## config.mk

```make
export PLATFORM = ihp-sg13g2
export DESIGN_NAME = voice_envelope_flat
export DESIGN_NICKNAME = d
export VERILOG_FILES = /design/src/rtl/voice_envelope_if.sv /design/src/rtl/voice_envelope.sv /design/src/flat_wrapper.sv
export SDC_FILE = /design/constraint.sdc
export NUM_CORES = 1
export LEC_CHECK = 0
export ABC_AREA = 0
export ABC_CLOCK_PERIOD_IN_PS = 10400
export BUFFER_PORTS_ARGS = -buffer_cell sg13g2_buf_1
export CORE_UTILIZATION = 55
export CTS_CLUSTER_DIAMETER = 30
export CTS_CLUSTER_SIZE = 6
export DETAILED_ROUTE_END_ITERATION = 7
export PLACE_DENSITY_LB_ADDON = 0.1
export SLEW_MARGIN = 15
export SYNTH_ARGS = -nofsm -noshare
export SYNTH_HDL_FRONTEND = slang
export SYNTH_SLANG_ARGS = --single-unit
```

## constraint.sdc

```tcl
create_clock -name clk -period 10.4 [get_ports clk]
set_input_delay 2.6 -clock clk [delete_from_list [all_inputs] [get_ports clk]]
set_output_delay 2.6 -clock clk [all_outputs]
set_load 0.01 [all_outputs]
```

## src/rtl/voice_envelope_if.sv

```systemverilog
// Voice envelope bus: sequencer gate vector in, per-voice levels/activity and sweep pulse out.
interface voice_envelope_if #(
  parameter int unsigned NUM_VOICES = 8,
  parameter int unsigned ENV_WIDTH  = 16
);
  logic [NUM_VOICES-1:0]                on_in;
  logic [NUM_VOICES-1:0][ENV_WIDTH-1:0] env_out;
  logic [NUM_VOICES-1:0]                active_out;
  logic                                 sweep_done;

  modport master (output on_in, input env_out, active_out, sweep_done);
  modport slave  (input on_in, output env_out, active_out, sweep_done);
endinterface

```

## src/rtl/voice_envelope.sv

```systemverilog
// Per-voice ADSR envelope generator with one shared datapath swept across voices each tick.
// Define VOICE_ENVELOPE_HARD_RETRIG_EN to restart ATTACK from 0 on every trigger.
module voice_envelope #(
  parameter int unsigned NUM_VOICES    = 8,
  parameter int unsigned ENV_WIDTH     = 16,
  parameter int unsigned TICK_DIV      = 50000,
  parameter int unsigned ATTACK_STEP   = 64,
  parameter int unsigned DECAY_STEP    = 16,
  parameter int unsigned SUSTAIN_LEVEL = 49152,
  parameter int unsigned RELEASE_STEP  = 32
) (
  input  logic           clk,
  input  logic           rst,
  voice_envelope_if.slave bus
);
  localparam int unsigned IW = (NUM_VOICES > 1) ? $clog2(NUM_VOICES) : 1;
  localparam int unsigned PW = (TICK_DIV > 1) ? $clog2(TICK_DIV) : 1;
  localparam int unsigned LW = ENV_WIDTH + 1;
  localparam logic [LW-1:0] MAX_L = {1'b0, {ENV_WIDTH{1'b1}}};
  localparam logic [LW-1:0] ATK_L = LW'(ATTACK_STEP);
  localparam logic [LW-1:0] DEC_L = LW'(DECAY_STEP);
  localparam logic [LW-1:0] SUS_L = LW'(SUSTAIN_LEVEL);
  localparam logic [LW-1:0] REL_L = LW'(RELEASE_STEP);
  localparam logic [IW-1:0] LAST  = IW'(NUM_VOICES - 1);
  localparam logic [PW-1:0] TOP   = PW'(TICK_DIV - 1);

  typedef enum logic [2:0] {
    S_IDLE, S_ATTACK, S_DECAY, S_SUSTAIN, S_RELEASE
  } env_state_t;

  env_state_t            state_q [NUM_VOICES];
  logic [ENV_WIDTH-1:0]  level_q [NUM_VOICES];
  logic [NUM_VOICES-1:0] gate_prev_q, pending_q, pending_nxt, rise;
  logic [PW-1:0]         presc_q;
  logic [IW-1:0]         idx_q;
  logic                  sweep_q, last_wr_q, done_q, tick;

  env_state_t            cur_state, eff_state, nxt_state;
  logic [LW-1:0]         base, res;
  logic [ENV_WIDTH-1:0]  nxt_level;
  logic                  trig;

  assign tick = (presc_q == TOP);

  always_comb begin
    rise      = bus.on_in & ~gate_prev_q;
    cur_state = state_q[idx_q];
    base      = {1'b0, level_q[idx_q]};
    trig      = pending_q[idx_q] | rise[idx_q];
    eff_state = cur_state;
    res       = base;
    nxt_state = cur_state;
    // A trigger or gate drop redirects the state first; the step of the new state applies in this same slot.
    if (trig) begin
      eff_state = S_ATTACK;
`ifdef VOICE_ENVELOPE_HARD_RETRIG_EN
      base = '0;
`endif
    end else if (!bus.on_in[idx_q] && (cur_state inside {S_ATTACK, S_DECAY, S_SUSTAIN})) begin
      eff_state = S_RELEASE;
    end
    case (eff_state)
      S_IDLE: begin
        res       = '0;
        nxt_state = S_IDLE;
      end
      S_ATTACK: begin
        res       = base + ATK_L;
        nxt_state = S_ATTACK;
        if (res >= MAX_L) begin
          res       = MAX_L;
          nxt_state = S_DECAY;
        end
      end
      S_DECAY: begin
        if (base >= SUS_L + DEC_L) res = base - DEC_L;
        else                       res = SUS_L;
        nxt_state = (res == SUS_L) ? S_SUSTAIN : S_DECAY;
      end
      S_SUSTAIN: begin
        res       = base;
        nxt_state = S_SUSTAIN;
      end
      S_RELEASE: begin
        if (base > REL_L) begin
          res       = base - REL_L;
          nxt_state = S_RELEASE;
        end else begin
          res       = '0;
          nxt_state = S_IDLE;
        end
      end
      default: begin
        res       = '0;
        nxt_state = S_IDLE;
      end
    endcase
    nxt_level   = res[ENV_WIDTH-1:0];
    pending_nxt = pending_q | rise;
    if (sweep_q) pending_nxt[idx_q] = 1'b0;
  end

  always_ff @(posedge clk or posedge rst) begin
    if (rst) begin
      for (int unsigned i = 0; i < NUM_VOICES; i++) begin
        state_q[i] <= S_IDLE;
        level_q[i] <= '0;
      end
    end else if (sweep_q) begin
      state_q[idx_q] <= nxt_state;
      level_q[idx_q] <= nxt_level;
    end
  end

  always_ff @(posedge clk or posedge rst) begin
    if (rst) begin
      presc_q     <= '0;
      sweep_q     <= 1'b0;
      idx_q       <= '0;
      last_wr_q   <= 1'b0;
      done_q      <= 1'b0;
      gate_prev_q <= '0;
      pending_q   <= '0;
    end else begin
      gate_prev_q <= bus.on_in;
      pending_q   <= pending_nxt;
      presc_q     <= tick ? '0 : presc_q + 1'b1;
      last_wr_q   <= sweep_q && (idx_q == LAST);
      done_q      <= last_wr_q;
      if (tick) begin
        sweep_q <= 1'b1;
        idx_q   <= '0;
      end else if (sweep_q) begin
        if (idx_q == LAST) sweep_q <= 1'b0;
        else               idx_q   <= idx_q + 1'b1;
      end
    end
  end

  always_comb begin
    for (int unsigned i = 0; i < NUM_VOICES; i++) begin
      bus.env_out[i]    = level_q[i];
      bus.active_out[i] = (state_q[i] != S_IDLE);
    end
  end

  assign bus.sweep_done = done_q;
endmodule

```

## src/flat_wrapper.sv

```systemverilog
// flat-port wrapper written by rule: the top's interface ports become plain ports
module voice_envelope_flat 
#(
  parameter int unsigned NUM_VOICES    = 8,
  parameter int unsigned ENV_WIDTH     = 16,
  parameter int unsigned TICK_DIV      = 50000,
  parameter int unsigned ATTACK_STEP   = 64,
  parameter int unsigned DECAY_STEP    = 16,
  parameter int unsigned SUSTAIN_LEVEL = 49152,
  parameter int unsigned RELEASE_STEP  = 32
)
  (clk, rst, bus_on_in, bus_env_out, bus_active_out, bus_sweep_done);
  voice_envelope_if #(.NUM_VOICES(NUM_VOICES), .ENV_WIDTH(ENV_WIDTH)) bus_i ();
  input  logic clk;
  input  logic rst;
  input wire logic [$bits(bus_i.on_in)-1:0] bus_on_in;
  output wire logic [$bits(bus_i.env_out)-1:0] bus_env_out;
  output wire logic [$bits(bus_i.active_out)-1:0] bus_active_out;
  output wire logic [$bits(bus_i.sweep_done)-1:0] bus_sweep_done;
  assign bus_i.on_in = bus_on_in;
  assign bus_env_out = bus_i.env_out;
  assign bus_active_out = bus_i.active_out;
  assign bus_sweep_done = bus_i.sweep_done;
  voice_envelope #(.NUM_VOICES(NUM_VOICES), .ENV_WIDTH(ENV_WIDTH), .TICK_DIV(TICK_DIV), .ATTACK_STEP(ATTACK_STEP), .DECAY_STEP(DECAY_STEP), .SUSTAIN_LEVEL(SUSTAIN_LEVEL), .RELEASE_STEP(RELEASE_STEP)) u_core (.clk(clk), .rst(rst), .bus(bus_i));
endmodule
```

### After elaboration in Yosys (flattened, before gate mapping)

Cells that the tools add are included.

| word-level totals | value |
|---|---|
| output and inout bits | 137 |
| input port bits | 10 |
| register bits | 190 |
| word-level logic and storage cells | 108 |

| operators by class | value |
|---|---|
| $lt $le $gt $ge | 7 |
| eq/ne operators | 11 |
| reduce and logical (&&, ||, !) cells | 16 |
| muxes and demuxes | 39 |
| add/sub/neg operators | 5 |
| bitwise gates (word level) | 7 |

Operator list:

| kind | number |
|---|---|
| 128-bit bitwise mux | 1 |
| 16-bit 2-to-1 mux | 6 |
| 16-bit case mux with 4 select lines | 1 |
| 16-bit binary-select mux with 3-bit select | 1 |
| 16-bit demux with 3-bit select | 1 |
| 17-bit 2-to-1 mux | 2 |
| 3-bit 2-to-1 mux | 9 |
| 3-bit nonzero test | 9 |
| 24-bit bitwise mux | 1 |
| 16-bit by 7-bit adder with 17-bit output, second input constant | 1 |
| 17-bit by 16-bit == test with 1-bit output, second input constant | 1 |
| 17-bit by 16-bit >= comparator with 1-bit output, second input constant | 1 |
| 16-bit by 5-bit subtractor with 17-bit output, second input constant | 1 |
| 16-bit by 1-bit adder with 16-bit output, second input constant | 1 |
| 8-bit AND | 2 |
| 16-bit == test, second input constant | 1 |
| 16-bit >= comparator, second input constant | 1 |
| 16-bit by 6-bit > comparator with 1-bit output, second input constant | 1 |
| 8-bit inverter | 2 |
| 16-bit by 6-bit subtractor with 16-bit output, second input constant | 1 |
| 3-bit by 2-bit == test with 1-bit output, second input constant | 4 |
| 3-bit case mux with 4 select lines | 1 |
| 1-bit binary-select mux with 3-bit select | 3 |
| 3-bit binary-select mux with 3-bit select | 1 |
| 20 further kinds | 32 |

### Depth between registers and ports, before layout

Gate-level depths: netlist of run 1.

| logic depth | value |
|---|---|
| depth after elaboration | 15 |
| mapped depth | 16 |

### Least setup slack after synthesis of run 1

Ideal clock, no wire load.

| path | value |
|---|---|
| path type | input to register |
| from | input bus_on_in[5] |
| to | register u_core.level_q, in the netlist u_core.bus.env_out[10] |
| cell stages on the path | 13 |
| data arrival time | 3941 ps |
| data required time | 10270 ps |
| buffers on the path | 4 |
| path slack | 6329 ps |
| path through | nor2b_1 mux2_1 a22oi_1 a221oi_1 buf_2 a21o_1 buf_1 and3_2 buf_2 nand2_1 and4_1 buf_2 o21ai_1 |

| between the ends | value |
|---|---|
| word-level cells in the longest chain between the ends | 9 |
| elaborated cells on any way between the ends | 16 |

Ends and longest elaborated chain:

| element | line | source |
|---|---|---|
| start: declaration | flat_wrapper.sv:16 | `input wire logic [$bits(bus_i.on_in)-1:0] bus_on_in;` |
| 1-bit binary-select mux with 3-bit select | voice_envelope.sv:59 | `end else if (!bus.on_in[idx_q] && (cur_state inside {S_ATTACK, S_DECAY, S_SUSTAIN})) begin` |
| 1-bit 2-to-1 mux (implied by the code) | voice_envelope.sv:59 |  |
| 1-bit zero test | voice_envelope.sv:59 |  |
| 1-bit logical AND | voice_envelope.sv:59 |  |
| 3-bit 2-to-1 mux | voice_envelope.sv:59 |  |
| 3-bit 2-to-1 mux (*) | voice_envelope.sv:54 | `if (trig) begin` |
| 3-bit == test, or another cell as far along | voice_envelope.sv:62 | `case (eff_state)` |
| 16-bit case mux with 4 select lines (*) | voice_envelope.sv:62 |  |
| 128-bit bitwise mux (*) | voice_envelope.sv:111 | `level_q[idx_q] <= nxt_level;` |
| end signal: indexed assignment | voice_envelope.sv:111 |  |
| end: declaration | voice_envelope.sv:32 | `logic [ENV_WIDTH-1:0] level_q [NUM_VOICES];` |

Every way passes the cells marked *; elsewhere a longest branch is shown, timed or not. The select of a mux whose other input is x is not followed.
A chain may end at the register's enable or synchronous reset.

### Final worst setup path of run 1

| path | value |
|---|---|
| from | input bus_on_in[5] |
| to | register u_core.level_q, in the netlist u_core.bus.env_out[46] |

Same word-level chain as after synthesis.

==> results list, run 1 <==
- Slack of the worst reg-to-reg path: 6.55 ns
- Cells along the critical path: buf_1 > a21o_1 > a22oi_1 > nand4_1 > a21o_1 > nand3_1 > nor2_1 > a221oi_1 > a21oi_2
- The die covers 0.0474 mm2.
* Max_slew headroom: 64.9%
- Once detail routing completed, the nets flagged for antenna violations numbered 0.
- Number of distinct standard cells referenced by the synthesized netlist: 39
- The largest single stage delay on the critical path is 0.59 ns.
- Setup Total Neg Slack: 0 ns
- Vias in the first global route: 8,303
- Run status: complete, but fails checks
- Among all flip-flop cells after synthesis, the most frequent one is sg13g2_dfrbpq_1.
- By instance count, the cell type seen most on the critical path is sg13g2_a21o_1.
- Layout Skew: 0.00615 ns
- After synthesis, flip-flops and latches occupy 50.8% of the total area.
- The floorplan step set the die width to 218 um.
- Leak Pwr: 857 nW
- The first detailed-routing pass ran for 5 iterations.
* Post-CTS resize count: 0
- Entering global routing, the biggest net connects 17 pins.
* Half-perimeter wire length of the detailed placement result: 31.3 mm
- The final reports fail on max-fanout violations.
- At the worst endpoint, the arrival time is 4.64 ns.
* Post-Syn Nets: 972
- Finish-stage setup viols: 0
- Across the VDD grid, the largest voltage drop is 1410 uV.
- CTS tree: done
* Total instance count after detailed placement: 1,113
- Skew-Pair Late Insertion Delay: 0.37 ns
- Total overflow reported by the global router: 0
- In the final layout, the share of cells above drive strength 1 is 6.10%.
* Number of antenna violations at the first check in global routing: 0
* Post-synthesis average cell area: 19.1 um2
- Register cell area after layout: 0.00931 mm2
- STA classifies the critical path endpoint as a flop.
- For this run, the top clock speed supported by timing is 226 MHz.
- Master of the slowest instance on the critical path: sg13g2_a221oi_1
- Power spread over the standard cell area amounts to 79.4 mW/mm2.
- The worst register-to-register path ends at u_core.bus.env_out[46].
- Path type of the worst setup path: input pin to flop
* Number of buffer cells added on primary ports: 146
- Chip height: 218 um
* Antenna Diode Count: 0
* Area of combinational cells with multiple inputs: 0.00784 mm2
* RSZ-0062 raised after global routing: no
- Yosys Warn Count: 1
- The region available for standard cell placement spans 0.0323 mm2.
* Clock Tree Buf Depth: 3
- Once layout is complete, the cells apart from fillers number 1,164.
- Detailed routing inserted a total of 8,016 vias.
* CTS clk-pin slew, worst paths: 0.03 ns
- Detail-routed via count per cell: 6.89
* Total of fill cells in the finished design: 1,594
* Total routed wirelength: 40.6 mm
- The final count of hold timing violations was 0.
- Number of sinks handled by clock tree synthesis: 190
* Initial drt markers: 472
* First-pass GRT wire length: 61.6 mm
* Hold Path Depth: 0
* Worst Hold Launch: u_core.last_wr_q
- Dividing the detail-routed wire length by the instance count gives 34.9 um.
* Min cycle time layout: 4.43 ns
* Largest cells by area after synthesis: sg13g2_dfrbpq_1 51%, sg13g2_mux2_1 10%, sg13g2_mux4_1 6.0%
* Worst hold endpoint: u_core.bus.sweep_done
* Fraction of post-synthesis cell area in the top cell type by area: 50.8%
* Setup crit start kind: input pin
* Total I/O pin count: 147
- Aggregate global-route resource usage: 11.3%
- For this run, the post-layout net count is 1,174.
- For the pin with the worst max-slew slack, the measured transition is 0.881 ns.
* Site Rows: 47
- Launch point of the worst reg-to-reg path: u_core.idx_q[0]
- Of all cell types, the one taking the most synthesized area is sg13g2_dfrbpq_1.
- Ratio of final minimum period to clock period: 42.6%
* DRC violation count after routing: 0
* Root Buffer: sg13g2_buf_8
- Counting the buffers created by CTS gives 49.
* Number of well taps: 0
* Crit path max fanout: 8
- Compared with the post-synthesis result, the final layout area differs by 12.6%.
* MaxCap Viol Count: 0
- After synthesis the netlist holds a flip-flop and latch count of 190.
* Final hold slack: 0.192 ns
- Post-synthesis instance total: 962
* Post-CTS setup buffer count: 0
* Worst path required time: 10.61 ns
* H-tree lvl count: 5
- Type of the most critical hold path: flop to flop
- The number of max-slew violations in the final report came to 0.
- Length in cells of the worst reg-to-reg path: 11
* Hold-fix buffers, CTS: 0
* Total standard cell area after synthesis: 0.0183 mm2
- The initial utilization of the core area, before any placement, comes to 56.7%.
- Routability-driven placement finished with a final weighted congestion of 0.569.
- Number of max-fanout violations in the final report: 1
-- cell type report --
cell class | count | area share (%)
flip-flops and latches | 190 | 45.1
inverters | 35 | 0.958
multi-input cells | 643 | 38.0
clock inverters | 2 | 0.0527
repair buffers | 245 | 8.61
clock buffers | 49 | 7.29
-- layer usage --
metal | track usage [%] | share of wire [%] | wire, um
Metal2 | 27.5 | 50 | 20500
Metal4 | 0.232 | 3.6 | 1480
Metal5 | 0.0877 | 0.59 | 238
Metal3 | 18.4 | 45 | 18400
-- placed cells by master (no fill, tap or decap), types with 14 or more instances in the layout --
master,synthesis,routed
sg13g2_a22oi_1,28,28
sg13g2_inv_1,31,33
sg13g2_buf_8,8,33
sg13g2_a21o_1,14,14
sg13g2_dfrbpq_1,190,190
sg13g2_mux2_1,102,102
sg13g2_nand3_1,18,18
sg13g2_nor2_1,113,113
sg13g2_nor2b_1,17,17
sg13g2_mux4_1,29,29
sg13g2_buf_1,47,245
sg13g2_and2_1,22,22
sg13g2_o21ai_1,50,50
sg13g2_a21oi_1,85,85
sg13g2_nand2_1,44,44
sg13g2_buf_16,1,16
-- registers in the layout (all words and copies together), names as in the netlist --
register / cells
u_core.bus.env_out: 128
u_core.state_q: 24
u_core.presc_q: 16
u_core.gate_prev_q: 8
u_core.pending_q: 8
u_core.idx_q: 3
u_core.bus.sweep_done: 1
u_core.last_wr_q: 1
u_core.sweep_q: 1
-- worst max-delay path, delay by kind of cell --
kind | cells | cell delay, ns
AOI/OAI and AO/OA | 5 | 1.30
and+or+nand+nor | 3 | 0.66
buffers and inverters | 1 | 0.08
-- cell usage after synthesis (7+ instances only) --
cell type,n
sg13g2_dfrbpq_1,190
sg13g2_nor2_1,113
sg13g2_mux2_1,102
sg13g2_a21oi_1,85
sg13g2_o21ai_1,50
sg13g2_buf_1,47
sg13g2_nand2_1,44
sg13g2_inv_1,31
sg13g2_mux4_1,29
sg13g2_a22oi_1,28
sg13g2_buf_2,25
sg13g2_and2_1,22
sg13g2_nand3_1,18
sg13g2_nor2b_1,17
sg13g2_a21o_1,14
sg13g2_a221oi_1,13
sg13g2_buf_4,13
sg13g2_nor3_1,12
sg13g2_xnor2_1,12
sg13g2_nand4_1,11
sg13g2_or3_1,11
sg13g2_nand2b_1,9
sg13g2_buf_8,8
sg13g2_a21oi_2,7
sg13g2_and3_1,7
sg13g2_and4_1,7
-- logic make-up after synthesis --
kind of cell	count (synthesis)	synth area share (%)
and+or+nand+nor	297	14.3
DFF	190	50.8
AOI/OAI and AO/OA	197	10.9
buffers and inverters	129	6.48
muxes	131	16.1
xor gates and xnor gates	18	1.42
-- worst max-delay path by stage --
stage | slack (ns) | from | to
finish | 5.97 | bus_on_in[5] | u_core.bus.env_out[46]
floorplan | 4.37 | rst | u_core.bus.env_out[0]
global placement | 5.72 | bus_on_in[5] | u_core.bus.env_out[85]
global route | 5.78 | bus_on_in[5] | u_core.bus.env_out[85]
detailed placement | 5.69 | bus_on_in[4] | u_core.bus.env_out[85]
CTS | 6.02 | bus_on_in[5] | u_core.bus.env_out[46]
-- where the power goes --
| group | switching [mW] | total (mW) | internal (mW) |
|---|---|---|---|
| Clock | 0.226 | 0.684 | 0.457 |
| Sequential | 0.000224 | 0.941 | 0.941 |
| Combinational | 0.0116 | 0.0146 | 0.00292 |
-- per-stage QoR --
| step | cell area [um2] | setup WS [ns] | power [mW] | utilization (%) |
|---|---|---|---|---|
| finish | 20600 | 5.97 | 1.64 | 63.9 |
| global route | 20600 | 5.78 | 1.67 | 63.9 |
| CTS | 20600 | 6.02 | 1.64 | 63.9 |
| detailed placement | 19100 | 5.69 | 0.963 | 59.2 |
| global placement | 19100 | 5.72 | 0.963 | 59.2 |
| floorplan | 18300 | 4.37 | 0.965 | - |
Power figures use the tool's default switching activity.
==> run 2, diff against run 1 <==
--- a/config.mk
+++ b/config.mk
@@ -5,10 +5,10 @@
 export SDC_FILE = /design/constraint.sdc
 export NUM_CORES = 1
 export LEC_CHECK = 0
-export ABC_AREA = 0
-export ABC_CLOCK_PERIOD_IN_PS = 10400
+export ABC_AREA = 1
+export ABC_CLOCK_PERIOD_IN_PS = 3750
 export BUFFER_PORTS_ARGS = -buffer_cell sg13g2_buf_1
-export CORE_UTILIZATION = 55
+export CORE_UTILIZATION = 53
 export CTS_CLUSTER_DIAMETER = 30
 export CTS_CLUSTER_SIZE = 6
 export DETAILED_ROUTE_END_ITERATION = 7
==> constraint.sdc (replaced) <==
create_clock -name clk -period 3.75 [get_ports clk]
set_input_delay 0.9375 -clock clk [delete_from_list [all_inputs] [get_ports clk]]
set_output_delay 0.9375 -clock clk [all_outputs]
set_load 0.01 [all_outputs]
==> results list, run 2 <==
- Run status: complete, but fails checks
- Violated checks: max-fanout violations
- After clock tree synthesis, the repair step resized 0 gates.
* Horizontal die dimension: 227 um
* Finish-stage setup viols: 0
- Cells with a size suffix above 1 make up 17.3% of the layout.
- Pins Over Slew Limit: 0
- After clock tree synthesis, the clock-pin slew on the worst setup and hold paths is 0.03 ns.
- Worst VDD drop: 7760 uV
- Fraction of post-synthesis cell area in the top cell type by area: 47.4%
* CP bufs+invs: 5
- Total routed wirelength: 46.0 mm
- Most used flip-flop cell after synthesis: sg13g2_dfrbpq_1
- Layout Skew: 0.0245 ns
* Wire per inst: 29.4 um
* Share of total power consumed by net switching: 15.3%
- The first global-routing pass estimated 70.3 mm of wire.
- Once placement completed, the tool counted placed cells totaling 1,513.
- Global routing finished with a remaining overflow of 0.
- Number of well taps: 0
- Traced cell by cell, the critical path runs through buf_2 > buf_1 > buf_1 > buf_1 > nand2_1 > nand2_1 > nor2b_1 > nor2_1 > nand2_1 > nor2_1 > nand2_1 > nand2_1 > nand3_1 > nand2_2 > inv_1 > nand2_1 > and2_1 > nand3_1 > nand2_2 > nand2_2.
- The number of global-route vias before repair is 9,578.
* Cell area reported after detailed placement: 0.0205 mm2
- Post-CTS setup buffer count: 0
- The synthesized netlist occupies a cell area of 0.0196 mm2.
* Largest register FFs: 128
- Total via count in the routed design: 9,379
* Site Rows: 50
- Power spread over the standard cell area amounts to 203 mW/mm2.
- In this run, post-CTS hold repair placed 0 buffers.
- Counting every net in the synthesized netlist gives 1,332.
- The worst hold path terminates at u_core.bus.sweep_done.
- For this run, the share of the core covered by cells in the final layout is 60.6%.
- Registers are responsible for 56.1% of the overall power.
- Global placer's final weighted congestion: 0.512
- The die is 227 um tall.
* Antenna Diode Count: 0
- Hold timing on the final database bottoms out at a slack of 0.192 ns.
- At the worst endpoint, the required time is 4.00 ns.
- In the routed design, unresolved DRC markers number 0.
- In this run the static leakage power is 1010 nW.
- Synth cell count leaders: 376 x sg13g2_nand2_1, 190 x sg13g2_dfrbpq_1, 175 x sg13g2_nor2_1
* Post-synthesis sequential area ratio: 47.4%
- Slew @ Worst Pin: 0.712 ns
* Net switching power figure: 0.681 mW
- Data arrival, critical path: 3.28 ns
* Number of clock buffers inserted by TritonCTS: 49
- The detail route stage leaves a number of antenna-violating nets equal to 0.
* Capturing element type of the critical path: flop
- Pin count of the biggest net entering global routing: 17
* Crit-path most repeated cell: sg13g2_nand2_1
- Most frequent cells in the layout: 376 x sg13g2_nand2_1, 250 x sg13g2_buf_1, 190 x sg13g2_dfrbpq_1
- CTS tree: done
- Post-synthesis instance total: 1,322
- Of all nets on the critical path, the largest fanout is 8.
* Drt first pass iters: 4
* Summed area of non-filler cells in the final layout: 0.0220 mm2
- The wire-length estimate of the detail-placed layout is 36.1 mm.
- Number of sinks handled by clock tree synthesis: 190
- The worst hold path belongs to the class flop to flop.
* Post-synthesis average cell area: 14.8 um2
- Ratio of final minimum period to clock period: 80.9%
- Based on the critical path, the design can be clocked at up to 330 MHz.
* Skew-Pair Late Insertion Delay: 0.39 ns
* Largest cells by area after synthesis: sg13g2_dfrbpq_1 47%, sg13g2_nand2_1 14%, sg13g2_nor2_1 6.5%
- Detail-routed via count per cell: 6.00
- Number of distinct standard cells referenced by the synthesized netlist: 32
* Length in cells of the worst reg-to-reg path: 20
- The worst path in the final design needs a cycle of 3.03 ns, including I/O delays and setup.
- The startpoint identified for the worst hold timing path is u_core.last_wr_q.
- Clk network pwr share: 43.0%
- Setup repair after global routing left no endpoint under its margin.
- Synth area leader: sg13g2_dfrbpq_1
- Setup crit start kind: flop
* Number of antenna violations at the first check in global routing: 0
- Master of the slowest instance on the critical path: sg13g2_nand3_1
* FF+latch count, synth: 190
- Number of buffer cells added on primary ports: 146
- Global routing used 12.0% of the available tracks.
- After the last flow step, the layout net total stands at 1,574.
- MaxCap Viol Count: 0
* Full die area: 0.0517 mm2
- Final Hold Viols: 0
* End of the worst register-to-register path: u_core.bus.env_out[121]
- Launch point of the worst reg-to-reg path: u_core.idx_q[0]
- Total I/O pin count: 147
- Internal Pwr Total: 3.78 mW
- Most common cell in the netlist: sg13g2_nand2_1
- In this run, the combinational gates consume 0.9% of the power.
* Post-Place Worst Slack: 0.804 ns
- Setup Total Neg Slack: 0 ns
* Slack of the worst reg-to-reg path: 0.72 ns
- Summing internal, switching and leakage power gives 4.46 mW.
- Yosys Warn Count: 1
- Number of max-fanout violations in the final report: 1
- Hold Path Depth: 0
* Initial core utilization: 54.1%
* Path type of the worst setup path: flop to flop
- Max incr delay on CP: 0.51 ns
- Clock Tree Buf Depth: 3
- Max_slew headroom: 71.6%
- Layout-stage area growth over the synthesis result: 12.1%
- After the flow finishes, the layout carries non-filler instances totaling 1,564.
* Most common cell after layout, fill and taps aside: sg13g2_nand2_1
* Min setup slack post-route: 0.716 ns
- Cell class contributing the biggest share of worst-path delay: simple AND/OR/NAND/NOR gates
* Standard cell core area: 0.0363 mm2
- Initial drt markers: 558
* Root Buffer: sg13g2_buf_8
- The H-tree was split into 5 levels.
[run 2: cell count changes in the layout (fill, tap and decap cells not counted), sizes merged, moves of 29 or more]
cell   before  now
mux2      102    8
a21oi      92  161
nor2      114  201
o21ai      50   12
nand2      46  477
inv        37   86
mux4       29    0
[run 2: how the worst max path moves through the flow]
| stage | start | cells past startpoint | endpoint |
|---|---|---|---|
| after floorplan | rst | 1 | u_core.bus.env_out[0] |
| final | u_core.idx_q[0] | 20 | u_core.bus.env_out[121] |
| after global routing | u_core.idx_q[0] | 20 | u_core.bus.env_out[121] |
| after global placement | u_core.idx_q[0] | 19 | u_core.bus.env_out[10] |
| after detailed placement | bus_on_in[3] | 15 | u_core.bus.env_out[23] |
| after CTS | u_core.idx_q[0] | 20 | u_core.bus.env_out[9] |
[run 2: power by group through the flow]
stage	Combinational (mW)	Clock, mW	Sequential, mW
2_1_floorplan	0.0214	0	2.53
3_3_place_gp	0.0412	0	2.52
3_5_place_dp	0.0416	0	2.52
4_1_cts	0.0417	1.92	2.50
5_1_grt	0.0457	2.01	2.50
6_report	0.0414	1.92	2.50
[run 2: layout make-up]
class / count / area, um2
repair buffers: 252 / 1830
clock inverters: 2 / 10.9
flip-flops and latches: 190 / 9310
multi-input cells: 987 / 8840
fillers: 1972 / 14300
inverters: 84 / 506
clock buffers: 49 / 1500
[run 2: cells by family (layout without fill, tap and decap cells)]
kind of cell | after synthesis | after routing | synth area share [%]
xor gates and xnor gates | 14 | 14 | 1.04
muxes | 8 | 8 | 0.740
AOI/OAI and AO/OA | 174 | 174 | 10.1
and+or+nand+nor | 791 | 791 | 33.2
DFF | 190 | 190 | 47.4
buffers and inverters | 145 | 387 | 7.53
[run 2: layer usage]
metal,wire length (um),vias to the layer above,track usage [%]
Metal5,34,-,0
Metal4,1410,2,0.0507
Metal3,21900,235,20.3
Metal2,22600,4348,28.2
Metal1,-,4794,-
==> run 3, diff against run 2 <==
--- a/config.mk
+++ b/config.mk
@@ -6,7 +6,7 @@
 export NUM_CORES = 1
 export LEC_CHECK = 0
 export ABC_AREA = 1
-export ABC_CLOCK_PERIOD_IN_PS = 3750
+export ABC_CLOCK_PERIOD_IN_PS = 2500
 export BUFFER_PORTS_ARGS = -buffer_cell sg13g2_buf_1
 export CORE_UTILIZATION = 53
 export CTS_CLUSTER_DIAMETER = 30
==> constraint.sdc (replaced) <==
create_clock -name clk -period 2.5 [get_ports clk]
set_input_delay 0.625 -clock clk [delete_from_list [all_inputs] [get_ports clk]]
set_output_delay 0.625 -clock clk [all_outputs]
set_load 0.01 [all_outputs]
==> results list, run 3 (synthesized netlist as in run 2, its figures left out) <==
- Routability-driven placement finished with a final weighted congestion of 0.507.
- The H-tree was split into 5 levels.
- Total via count in the routed design: 9,531
- The slowest stage of the critical path is the sg13g2_dfrbpq_1 cell.
- Timing would allow up to 418 MHz.
* Hold-fix buffers, CTS: 0
- The detail route stage leaves a number of antenna-violating nets equal to 0.
- For this design the top-level I/O count stands at 147.
- The final count of hold timing violations was 0.
- First-pass GRT wire length: 69.5 mm
- TritonCTS built the clock tree.
- Skew-Pair Late Insertion Delay: 0.38 ns
- Wire per inst: 28.5 um
* Full die area: 0.0517 mm2
- Layout Skew: 0.0134 ns
- Number of clock buffers inserted by TritonCTS: 49
- Number of sinks handled by clock tree synthesis: 190
* Fin nets: 1,630
- Initial core utilization: 54.1%
* Type of the most critical hold path: flop to flop
- Once routing completed, OpenROAD measured the worst setup slack at 0.107 ns.
* Number of max-fanout violations in the final report: 1
* Total overflow reported by the global router: 0
- Path type of the worst setup path: flop to flop
- MaxCap Viol Count: 0
* Standard cell core area: 0.0363 mm2
- After detailed routing, the number of remaining DRC violations is 0.
* Antenna Diode Count: 0
- Drt first pass iters: 5
* Number of antenna violations at the first check in global routing: 0
- From bottom edge to top edge, the die measures 227 um.
- Half-perimeter wire length of the detailed placement result: 36.0 mm
* Worst VDD drop: 14,200 uV
- Setup crit start kind: flop
- Aggregate global-route resource usage: 11.8%
- Slack of the worst reg-to-reg path: 0.11 ns
- In this run the tool buffered the top-level ports with 146 buffer cells.
- The critical path goes through buf_4 > buf_2 > buf_8 > buf_1 > nand2_1 > a21oi_1 > nor2_1 > nand2_1 > nand2_1 > nor3_1 > nand2_1 > nor2_1 > nor2_1 > nor3_2 > nand2_2 > buf_4 > inv_8 > buf_4 > nor2_2 > buf_8 > a21oi_2.
- After layout, the worst path uses 95.7% of the clock period.
* Min cycle time layout: 2.39 ns
- In this run the worst path has a maximum fanout of 8.
* Worst path required time: 2.75 ns
* Initial drt markers: 419
* Pins Over Slew Limit: 0
- The flow inserted 0 tap cells.
- Most common cell after layout, fill and taps aside: sg13g2_nand2_1
* Most frequent cells in the layout: 375 x sg13g2_nand2_1, 263 x sg13g2_buf_1, 190 x sg13g2_dfrbpq_1
* Power, Total: 6.69 mW
- Root Buffer: sg13g2_buf_8
* Max_slew headroom: 86.3%
* Run status: complete, but fails checks
- Leak Pwr: 979 nW
* Clock Tree Buf Depth: 3
- For the pin with the worst max-slew slack, the measured transition is 0.344 ns.
- The checks that failed: max-fanout violations.
* Horizontal die dimension: 227 um
- The number of global-route vias before repair was 9,777.
- Setup Total Neg Slack: 0 ns
- Total routed wirelength: 46.1 mm
* Fraction of final layout cells with drive strength greater than 1: 19.6%
- The worst setup path is captured at a flop.
* Finish-stage setup viols: 0
- The largest single stage delay on the critical path is 0.24 ns.
- Ratio of total power to cell area: 294 mW/mm2
- After clock tree synthesis, the clock-pin slew on the worst setup and hold paths is 0.03 ns.
- After floorplanning, the core was divided into 50 placement rows.
- Entering global routing, the biggest net connects 17 pins.
- The register with the most flip-flops in the layout has 128 of them.
* Detail-routed via count per cell: 5.88
- Layout-stage area growth over the synthesis result: 15.8%
- Crit-path most repeated cell: sg13g2_nand2_1
* Post-Place Worst Slack: -0.0422 ns
- Data arrival, critical path: 2.64 ns
run 3: path summary, 6_finish.rpt:
| path | from | end | cells past startpoint |
|---|---|---|---|
| max | u_core.idx_q[0] | u_core.bus.env_out[116] | 21 |
| min | u_core.last_wr_q | u_core.bus.sweep_done | 0 |
| max reg2reg | u_core.idx_q[0] | u_core.bus.env_out[116] | 21 |
| min reg2reg | u_core.last_wr_q | u_core.bus.sweep_done | 0 |
| max in group asynchronous | rst | u_core.bus.env_out[81] | 5 |
| min in group asynchronous | rst | u_core.presc_q[10] | 3 |
run 3: area by class of cell:
cell class | count | area (um2)
Clock buffer | 49 | 1500
Clock inverter | 2 | 10.9
Fill cell | 1939 | 13600
Inverter | 84 | 506
Multi-Input combinational cell | 987 | 8860
Sequential cell | 190 | 9310
Timing Repair Buffer | 308 | 2550
run 3: critical path, delay by kind of cell (launching register included):
kind | cells | cell delay [ns]
and+or+nand+nor | 11 | 0.98
DFF | 1 | 0.24
AOI/OAI and AO/OA | 2 | 0.17
buffers and inverters | 8 | 0.88
run 3: stage by stage:
stage	instance area [um2]	instances	hold WS [ns]	utilization [%]
after global routing	22700	1620	0.199	62.6
after floorplan	19600	1322	0.184	-
after CTS	22500	1609	0.194	62.1
after global placement	20900	1551	0.184	57.6
final	22700	1620	0.193	62.6
after detailed placement	20900	1553	0.186	57.6
run 3: report_power, final:
| part | switching (mW) | total [mW] | internal (mW) |
|---|---|---|---|
| sequential | 0.00114 | 3.76 | 3.75 |
| combinational | 0.0495 | 0.0616 | 0.0119 |
| clock | 0.966 | 2.87 | 1.90 |
| total | 1.02 | 6.69 | 5.67 |
run 3: repair_timing:
| action | in CTS | in global routing |
|---|---|---|
| pin swaps | 4 | 3 |
| endpoints found under the setup margin | 67 | 144 |
| setup buffers | 5 | 11 |
| gates resized for setup | 2 | 9 |
run 3: per-layer routing:
layer   vias up  GRT usage (%)  wire length (um)  part of all wire, %
Metal5        -              0                30                0.065
Metal4        4         0.0930              1440                  3.1
Metal3      208           20.3             21900                   48
Metal2     4403           27.3             22700                   49
Metal1     4916              -                 -                    -
